<file path="src/rtl/io_responder_pkg.sv">
// io_responder_pkg: register map addresses and active-low 7-segment codes.
`default_nettype none
package io_responder_pkg;

  localparam logic [7:0] ADDR_LED    = 8'h00;
  localparam logic [7:0] ADDR_SW     = 8'h04;
  localparam logic [7:0] ADDR_BTN    = 8'h08;
  localparam logic [7:0] ADDR_SEG    = 8'h0C;
  localparam logic [7:0] ADDR_STATUS = 8'h10;

  // Cathode patterns {dp,g,f,e,d,c,b,a}, active-low, dp off.
  localparam logic [7:0] SEG7_CODE [16] = '{
    8'hC0, 8'hF9, 8'hA4, 8'hB0, 8'h99, 8'h92, 8'h82, 8'hF8,
    8'h80, 8'h90, 8'h88, 8'h83, 8'hC6, 8'hA1, 8'h86, 8'h8E
  };

endpackage
`default_nettype wire

</file>
<file path="src/rtl/io_responder_debouncer.sv">
// debouncer: 2-flop synchroniser followed by a stable-count filter on a WIDTH-bit group.
`default_nettype none
module debouncer #(
  parameter int WIDTH  = 1,
  parameter int CYCLES = 20000
) (
  input  logic             clk,
  input  logic             reset,
  input  logic [WIDTH-1:0] din,
  output logic [WIDTH-1:0] stable
);

  localparam int            CW   = $clog2(CYCLES);
  localparam logic [CW-1:0] LAST = CW'(CYCLES - 1);

  logic [WIDTH-1:0] sync1;
  logic [WIDTH-1:0] sync2;
  logic [CW-1:0]    cnt;

  always_ff @(posedge clk or posedge reset) begin
    if (reset) begin
      sync1  <= '0;
      sync2  <= '0;
      stable <= '0;
      cnt    <= '0;
    end else begin
      sync1 <= din;
      sync2 <= sync1;
      if (sync2 == stable) begin
        cnt <= '0;
      end else if (cnt == LAST) begin
        stable <= sync2;
        cnt    <= '0;
      end else if (sync1 != sync2) begin
        // The synced value is about to change, so the current run is void.
        cnt <= '0;
      end else begin
        cnt <= cnt + 1'b1;
      end
    end
  end

endmodule
`default_nettype wire

</file>
<file path="src/rtl/io_responder_hex_to_seg7.sv">
// hex_to_seg7: combinational nibble to active-low cathode decode.
`default_nettype none
module hex_to_seg7
  import io_responder_pkg::*;
(
  input  logic [3:0] nibble,
  output logic [7:0] seg
);

  assign seg = SEG7_CODE[nibble];

endmodule
`default_nettype wire

</file>
<file path="src/rtl/io_responder.sv">
// io_responder: memory-mapped LED / switch / button / 7-segment device for the CPU IO port.
`default_nettype none
module io_responder
  import io_responder_pkg::*;
#(
  parameter int DEBOUNCE_CYCLES = 20000,
  parameter int SCAN_DIV        = 50000
) (
  input  logic        clk,
  input  logic        reset,
  input  logic [7:0]  io_addr,
  input  logic        io_read,
  input  logic        io_write,
  input  logic [15:0] io_wdata,
  output logic [15:0] io_rdata,
  input  logic [15:0] sw_in,
  input  logic        btn_confirm,
  output logic [15:0] led_out,
  output logic [3:0]  seg_an,
  output logic [7:0]  seg_cat
);

  localparam int            DW       = $clog2(SCAN_DIV);
  localparam logic [DW-1:0] DIV_LAST = DW'(SCAN_DIV - 1);

  logic [15:0]   led_reg;
  logic [15:0]   seg_reg;
  logic [15:0]   sw_stable;
  logic          btn_stable;
  logic          btn_prev;
  logic          pending;
  logic [DW-1:0] div_cnt;
  logic [1:0]    digit;
  logic [3:0]    nibble;
  logic          btn_read;

  debouncer #(.WIDTH(16), .CYCLES(DEBOUNCE_CYCLES)) u_sw_db (
    .clk    (clk),
    .reset  (reset),
    .din    (sw_in),
    .stable (sw_stable)
  );

  debouncer #(.WIDTH(1), .CYCLES(DEBOUNCE_CYCLES)) u_btn_db (
    .clk    (clk),
    .reset  (reset),
    .din    (btn_confirm),
    .stable (btn_stable)
  );

  assign btn_read = io_read && (io_addr == ADDR_BTN);

  always_ff @(posedge clk or posedge reset) begin
    if (reset) begin
      led_reg  <= '0;
      seg_reg  <= '0;
      btn_prev <= 1'b0;
      pending  <= 1'b0;
      div_cnt  <= '0;
      digit    <= '0;
    end else begin
      if (io_write && io_addr == ADDR_LED) led_reg <= io_wdata;
      if (io_write && io_addr == ADDR_SEG) seg_reg <= io_wdata;
      btn_prev <= btn_stable;
      // A new press outranks a simultaneous read-clear so no event is lost.
      if (btn_stable && !btn_prev) pending <= 1'b1;
      else if (btn_read)           pending <= 1'b0;
      if (div_cnt == DIV_LAST) begin
        div_cnt <= '0;
        digit   <= digit + 1'b1;
      end else begin
        div_cnt <= div_cnt + 1'b1;
      end
    end
  end

  always_comb begin
    io_rdata = '0;
    if (io_read) begin
      case (io_addr)
        ADDR_LED:    io_rdata = led_reg;
        ADDR_SW:     io_rdata = sw_stable;
        ADDR_BTN:    io_rdata = {15'b0, pending};
        ADDR_SEG:    io_rdata = seg_reg;
        ADDR_STATUS: io_rdata = {15'b0, btn_stable};
        default:     io_rdata = '0;
      endcase
    end
  end

  assign led_out = led_reg;
  assign seg_an  = ~(4'b0001 << digit);
  assign nibble  = seg_reg[{digit, 2'b00} +: 4];

  hex_to_seg7 u_dec (
    .nibble (nibble),
    .seg    (seg_cat)
  );

endmodule
`default_nettype wire

</file>
<file path="config.mk">
export PLATFORM = asap7
export DESIGN_NAME = io_responder
export DESIGN_NICKNAME = d
export VERILOG_FILES = /design/src/rtl/io_responder_pkg.sv /design/src/rtl/io_responder_debouncer.sv /design/src/rtl/io_responder_hex_to_seg7.sv /design/src/rtl/io_responder.sv
export SDC_FILE = /design/constraint.sdc
export NUM_CORES = 1
export LEC_CHECK = 0
export BUFFER_PORTS_ARGS = -buffer_cell BUFx2_ASAP7_75t_R
export CORE_MARGIN = 1
export CORE_UTILIZATION = 50
export CORNER = BC
export DETAILED_ROUTE_END_ITERATION = 8
export HOLD_SLACK_MARGIN = 12.0
export MAX_ROUTING_LAYER = M5
export PLACE_DENSITY = 0.74
export SLEW_MARGIN = 20
export SYNTH_ARGS = -nofsm -noshare
export SYNTH_HDL_FRONTEND = slang
export SYNTH_SLANG_ARGS = --single-unit
</file>
<file path="constraint.sdc">
# times in ps, capacitances in fF
create_clock -name clk -period 301 [get_ports clk]
set_input_delay 45.15 -clock clk [delete_from_list [all_inputs] [get_ports clk]]
set_output_delay 45.15 -clock clk [all_outputs]
set_load 0.5 [all_outputs]
</file>
==> results of run 1 <==
## per-layer routing
metal  global-route usage  share of wire  routed length (um)  up-vias
M1                      -              -                   -     2632
M2                  0.218           0.36                 726     3973
M3                  0.201           0.52                1050      469
M4                 0.0299          0.099                 201       64
M5                 0.0186          0.022                  44        0
M6                      -              0                   0        0
M7                      -              0                   0        -
## cell type report
class	instances	area share
Clock buffer	21	0.0336
Clock inverter	11	0.00971
Inverter	83	0.0291
Multi-Input combinational cell	381	0.346
Sequential cell	133	0.400
Tap cell	104	0.0240
Tie cell	134	0.0465
Timing Repair Buffer	187	0.111
## synthesized netlist by cell type
| cell | n |
|---|---|
| AO21x1 | 4 |
| OR4x1 | 17 |
| DFFASRHQNx1 | 133 |
| BUFx6f | 4 |
| OA211x2 | 8 |
| AND5x1 | 9 |
| AO211x2 | 3 |
| OA22x2 | 1 |
| OA222x2 | 15 |
| INVx1 | 83 |
| AND3x1 | 23 |
| OA21x2 | 36 |
| NOR2x1 | 19 |
| OR4x2 | 1 |
| AO22x1 | 3 |
| AND5x2 | 2 |
| OAI21x1 | 11 |
| NAND2x1 | 65 |
| AO32x1 | 1 |
| XOR2x2 | 9 |
| OR5x1 | 6 |
| OR2x2 | 15 |
| MAJx2 | 1 |
| AND2x2 | 13 |
| OR3x1 | 24 |
| BUFx3 | 7 |
| TIEHIx1 | 1 |
| AOI21x1 | 19 |
| XNOR2x2 | 41 |
| AO21x2 | 1 |
| BUFx2 | 19 |
| AOI211x1 | 19 |
| AND4x1 | 15 |
## cells by family after synthesis
kind of cell	Yosys count	synth area share
other	1	0.000436
XOR/XNOR	50	0.0799
buffers and inverters	113	0.0619
AO/OA/AOI/OAI	121	0.158
adder cells (fa/ha/maj)	1	0.00131
AND/OR/NAND/NOR	209	0.196
flip-flops	133	0.503
## what timing repair did
item	in CTS	in global routing
gates resized for setup	4	1
cloned	0	1
pin swaps	0	1
setup buffers	2	1
endpoints found under the hold margin	61	2
setup endpoints to repair	7	4
hold buffers	84	2
## power groups by stage
stage / clock [mW] / combinational [mW] / sequential, mW
2_1_floorplan: 0 / 0.0944 / 0.512
3_3_place_gp: 0 / 0.125 / 0.512
3_5_place_dp: 0 / 0.126 / 0.512
4_1_cts: 0.720 / 0.150 / 0.502
5_1_grt: 0.741 / 0.160 / 0.503
6_report: 0.717 / 0.152 / 0.502
## worst reg2reg max path: cells and delay by family, from the launching register on
family | cells | stage delay (ps)
and+or+nand+nor | 4 | 147
DFF | 1 | 52
xor gates and xnor gates | 1 | 29
## cells in the final DEF (no fill, tap or decap), types with 2 or more instances in the layout
cell         count
BUFx3           10
OA211x2          8
OA21x2          36
INVx1           81
OR4x1           17
XNOR2x2         41
OR2x2           15
XOR2x2           9
AND3x1          23
BUFx10          16
OR3x1           24
INVx4            2
OR5x1            6
AOI21x1         19
BUFx2          174
BUFx12           3
INVx3            4
AOI211x1        19
AO22x1           2
TIEHIx1        134
AND5x1           9
NOR2x1          19
AND5x2           2
OA222x2         15
NAND2x1         65
OAI21x1         11
BUFx6f           3
DFFASRHQNx1    133
AO211x2          3
AND4x1          15
AND2x2          13
AO21x1           4
INVx5            5
## through the flow
stage	setup WS, ps	total power, mW	std cells	instance area (um2)
floorplan	8.04	0.607	761	106
global placement	31.2	0.637	932	114
detailed placement	25.4	0.639	932	114
CTS	0.474	1.37	1050	126
global route	-6.22	1.40	1054	126
finish	0.0256	1.37	1054	126
## how the worst min path moves through the flow
stage | start | endpoint | depth (start not counted)
5_1_grt | sw_in[10] | u_sw_db.sync1[10]$_DFF_PP0_ | 4
2_1_floorplan | btn_confirm | u_btn_db.sync1$_DFF_PP0_ | 0
3_3_place_gp | u_sw_db.sync1[11]$_DFF_PP0_ | u_sw_db.sync2[11]$_DFF_PP0_ | 1
3_5_place_dp | u_sw_db.sync1[11]$_DFF_PP0_ | u_sw_db.sync2[11]$_DFF_PP0_ | 1
4_1_cts | io_wdata[8] | led_out[8]$_DFFE_PP0P_ | 3
6_report | reset | u_btn_db.cnt[0]$_DFF_PP0_ | 3
==> results_dict.tcl, run 1 <==
set metrics [dict create \
    rows 52 \
    seq_area_frac_synth 0.503 \
    setup_tns_ps 0 \
    power.switching_mw 0.390 \
    fmax_mhz 3320 \
    num-fill-cells 971 \
    fin_crit_ps 301 \
    routed_wl_um 2020 \
    routed_via_density 6.77 \
    cp.depth 7 \
    vias 7138 \
    finalCritPeriodShare 1.00 \
    utilization 0.637 \
    globalplace.congestion 0.661 \
    grt_setup_unrepaired "true" \
    r2r_slack_ps 57 \
    gr-usage-all-layers 0.125 \
    maxCapViolCount 0 \
    arrival_ps 256 \
    drive_gt1_frac 0.387 \
    cts_tree "built" \
    min_path_type "primary input to asynchronous set/reset pin" \
    io_buffers 87 \
    first_pass_iters 4 \
    swShare 0.284 \
    cp-endpoint "seg_cat[1]" \
    multiInputGateArea_um2 43.7 \
    drc 0 \
    p_int_mw 0.982 \
    synth_seq_cells 133 \
    grt_max_degree 56 \
    syn_inst 628 \
    slowest_stage "DFFASRHQNx1" \
    cp.buffers_inverters 2 \
    final_nets 982 \
    h-tree-depth 4 \
    clk_path_buf_depth 2 \
    die_x_um 16.2 \
    critical-path-top-delay-family "compound AO/OA/AOI/OAI gates" \
    wl_per_cell_um 1.92 \
    synth_top_area_cell "DFFASRHQNx1" \
    clk_latency_ps 64 \
    netlist.area_leader.share 0.503 \
    start_util 0.507 \
    syn_area_um2 100 \
    crit_required_ps 256 \
    die_area_um2 261 \
    drtAntennaViolNets 0 \
    drt_iter0_drc 149 \
    root_buffer "BUFx4" \
    cp_max_fo 9 \
    boundaryPins 89 \
    finalMaxSlewViolations 0 \
    relSlewSlack 0.529 \
    fin_skew_ps 5.50 \
    diodes 0 \
    area_delta_synth_final_pct 25.7 \
    slowest_delay_ps 48 \
    seq_power_share 0.366 \
    synth_cell_type_count 33 \
    clock-sinks 133 \
    finalHoldViolCount 0 \
    tightest_slew_ps 151 \
    regArea_um2 50.4 \
    combPwrFrac 0.111 \
    overflow 0 \
    hpwl_um 1460 \
    crit_start "digit[0]$_DFFE_PP0P_" \
    synth.area.top_cells "DFFASRHQNx1 50%, XNOR2x2 6.6%, NAND2x1 5.7%, OA21x2 3.7%, INVx1 3.6%" \
    grt_pass1_vias 6815 \
    status "finished clean" \
    fin_hold_ws_ps 15.5 \
    cts.clk_slew.worst_paths_ps 13 \
    ys_warn_count 1 \
    end_kind "output port" \
    crit_chain "BUFx6f, NAND2x1, OA211x2, OR4x1, XNOR2x2, AO22x2, BUFx2" \
    vdd_drop_max_mv 4.10 \
    worstReg2RegStart "u_sw_db.stable[1]$_DFFE_PP0P_" \
    critPathLaunchType "flop" \
    reg2regPathDepth 5 \
    die_h_um 16.2 \
    p_per_area_nw_per_um2 10900 \
    syn_avg_cell_area_um2 0.160 \
    leakagePower_nw 65.3 \
    setup_violations 0 \
    grt_pass1_wl_um 3300 \
    path_class "flop to output port" \
    coreArea_um2 198 \
    timing.rr.end "u_sw_db.cnt[2]$_DFF_PP0_" \
    p_clk_frac 0.523 \
    cts_made_buffers 17 \
]
Power figures use the tool's default switching activity.
==> run 2, diff against run 1 <==
--- a/config.mk
+++ b/config.mk
@@ -11,7 +11,6 @@
 export CORNER = BC
 export DETAILED_ROUTE_END_ITERATION = 8
 export HOLD_SLACK_MARGIN = 12.0
-export MAX_ROUTING_LAYER = M5
 export PLACE_DENSITY = 0.74
 export SLEW_MARGIN = 20
 export SYNTH_ARGS = -nofsm -noshare
==> results_dict.tcl, run 2 (synthesis results as in run 1) <==
set metrics [dict create \
    slowest_delay_ps 48 \
    grt_pass1_vias 6922 \
    hold_end "u_btn_db.sync1$_DFF_PP0_" \
    overflow 0 \
    cts_tree "built" \
    setup_tns_ps 0 \
    relSlewSlack 0.597 \
    combPwrFrac 0.111 \
    fmax_mhz 3330 \
    area_delta_synth_final_pct 25.5 \
    final_nets 980 \
    end_kind "output port" \
    io_buffers 87 \
    arrival_ps 255 \
    worstReg2RegStart "u_sw_db.stable[1]$_DFFE_PP0P_" \
    swShare 0.286 \
    routed_via_density 6.76 \
    die_h_um 16.2 \
    p_clk_frac 0.521 \
    tightest_slew_ps 129 \
    clk_latency_ps 62 \
    finalMaxSlewViolations 0 \
    grt_setup_unrepaired "true" \
    h-tree-depth 4 \
    crit_chain "BUFx6f, NAND2x1, OA211x2, OR4x1, XNOR2x2, AO22x1, BUFx2" \
    timing.rr.end "u_sw_db.cnt[2]$_DFF_PP0_" \
    diodes 0 \
    fin_crit_ps 300 \
    routedLengthm2_um 706 \
    dp.cells 932 \
    setup_violations 0 \
    grt_max_degree 56 \
    p_per_area_nw_per_um2 10800 \
    cts_made_buffers 17 \
    layout_commonest_cell "BUFx2" \
    layout_common_cells "173 x BUFx2, 134 x TIEHIx1, 133 x DFFASRHQNx1" \
    routed_wl_um 2010 \
    die_area_um2 261 \
    m3_length_um 1050 \
    leakagePower_nw 65.0 \
    crit_required_ps 256 \
    power.switching_mw 0.391 \
    fin_skew_ps 4.29 \
    p_int_mw 0.975 \
    drive_gt1_frac 0.385 \
    maxCapViolCount 0 \
    grt_pass1_wl_um 3300 \
    post_layout_nonfiller_instances 1052 \
    vdd_drop_max_mv 4.79 \
    gr-usage-all-layers 0.0960 \
    rows 52 \
    fin_hold_ws_ps 16.6 \
    hpwl_um 1470 \
    vias 7116 \
    root_buffer "BUFx4" \
    slowest_stage "DFFASRHQNx1" \
    status "finished clean" \
    drc 0 \
    min_path_cells 4 \
    placed_area_um2 114 \
    clock-sinks 133 \
    reg2regPathDepth 5 \
    boundaryPins 89 \
    num-fill-cells 989 \
    cp_max_fo 9 \
    critPathLaunchType "flop" \
    coreArea_um2 198 \
    r2r_slack_ps 54 \
    globalplace.congestion 0.577 \
    hold_start "btn_confirm" \
    drt_iter0_drc 149 \
    clk_path_buf_depth 2 \
    first_pass_iters 4 \
    min_path_type "primary input to flop" \
    wl_m4_um 202 \
    start_util 0.507 \
    finalHoldViolCount 0 \
    path_class "flop to output port" \
    finalCritPeriodShare 0.997 \
    drtAntennaViolNets 0 \
    final_area_um2 126 \
    die_x_um 16.2 \
    seq_power_share 0.368 \
    cts.clk_slew.worst_paths_ps 12 \
    wl_per_cell_um 1.91 \
]
==> run 2: cell types whose count changed in the layout (fill, tap and decap cells not counted), sizes merged <==
cell | previous run | this run
BUF | 208 | 206
==> run 2: final cells by class <==
| class | count | area, um2 | share of cell area |
|---|---|---|---|
| sequential | 133 | 50.4 | 0.400 |
| multi-input combinational | 381 | 43.6 | 0.347 |
| timing repair buffer | 185 | 13.8 | 0.110 |
| tie | 134 | 5.86 | 0.0465 |
| clock buffer | 21 | 4.18 | 0.0332 |
| inverter | 83 | 3.67 | 0.0292 |
| tap | 104 | 3.03 | 0.0241 |
| clock inverter | 11 | 1.27 | 0.0101 |
==> run 2: repair_timing <==
| item | in CTS | in global routing |
|---|---|---|
| endpoints found under the setup margin | 6 | 5 |
| cloned | 0 | 1 |
| hold buffers | 84 | 1 |
| hold endpoints to repair | 61 | 2 |
| gates resized for setup | 4 | 0 |
| setup buffers | 1 | 1 |
==> run 2: per-layer routing <==
metal	track usage	part of all wire	vias up
M1	-	-	2628
M2	0.217	0.35	3963
M3	0.202	0.52	464
M4	0.0296	0.10	61
M5	0.0214	0.025	0
M6	0	0	0
M7	0	0	-
==> run 2: through the flow <==
stage / worst slack (ps) / utilization / power, mW
2_1_floorplan: 8.04 / - / 0.607
3_3_place_gp: 31.2 / 0.576 / 0.637
3_5_place_dp: 26.3 / 0.576 / 0.639
4_1_cts: 0.520 / 0.635 / 1.37
5_1_grt: -7.63 / 0.636 / 1.40
6_report: 0.973 / 0.636 / 1.37
==> run 2: critical path: cells and delay by family (launching register included) <==
| family | cells | cell delay, ps |
|---|---|---|
| buffers and inverters | 2 | 32 |
| DFF | 1 | 48 |
| xor gates and xnor gates | 1 | 22 |
| AOI/OAI and AO/OA | 2 | 48 |
| and+or+nand+nor | 2 | 40 |
==> run 2: how the worst max path moves through the flow <==
| stage | start | endpoint | depth (start not counted) |
|---|---|---|---|
| after global routing | digit[0]$_DFFE_PP0P_ | seg_cat[1] | 7 |
| after floorplan | reset | btn_prev$_DFF_PP0_ | 1 |
| final | digit[0]$_DFFE_PP0P_ | seg_cat[1] | 7 |
| after detailed placement | io_addr[5] | seg_reg[12]$_DFFE_PP0P_ | 6 |
| after CTS | digit[0]$_DFFE_PP0P_ | seg_cat[1] | 7 |
| after global placement | io_addr[5] | seg_reg[1]$_DFFE_PP0P_ | 6 |
==> run 2: power by group through the flow <==
stage / Clock (mW) / Sequential [mW] / Combinational, mW
finish: 0.712 / 0.502 / 0.152
global route: 0.738 / 0.503 / 0.160
CTS: 0.715 / 0.502 / 0.150
detailed placement: 0 / 0.512 / 0.126
global placement: 0 / 0.512 / 0.125
floorplan: 0 / 0.512 / 0.0944
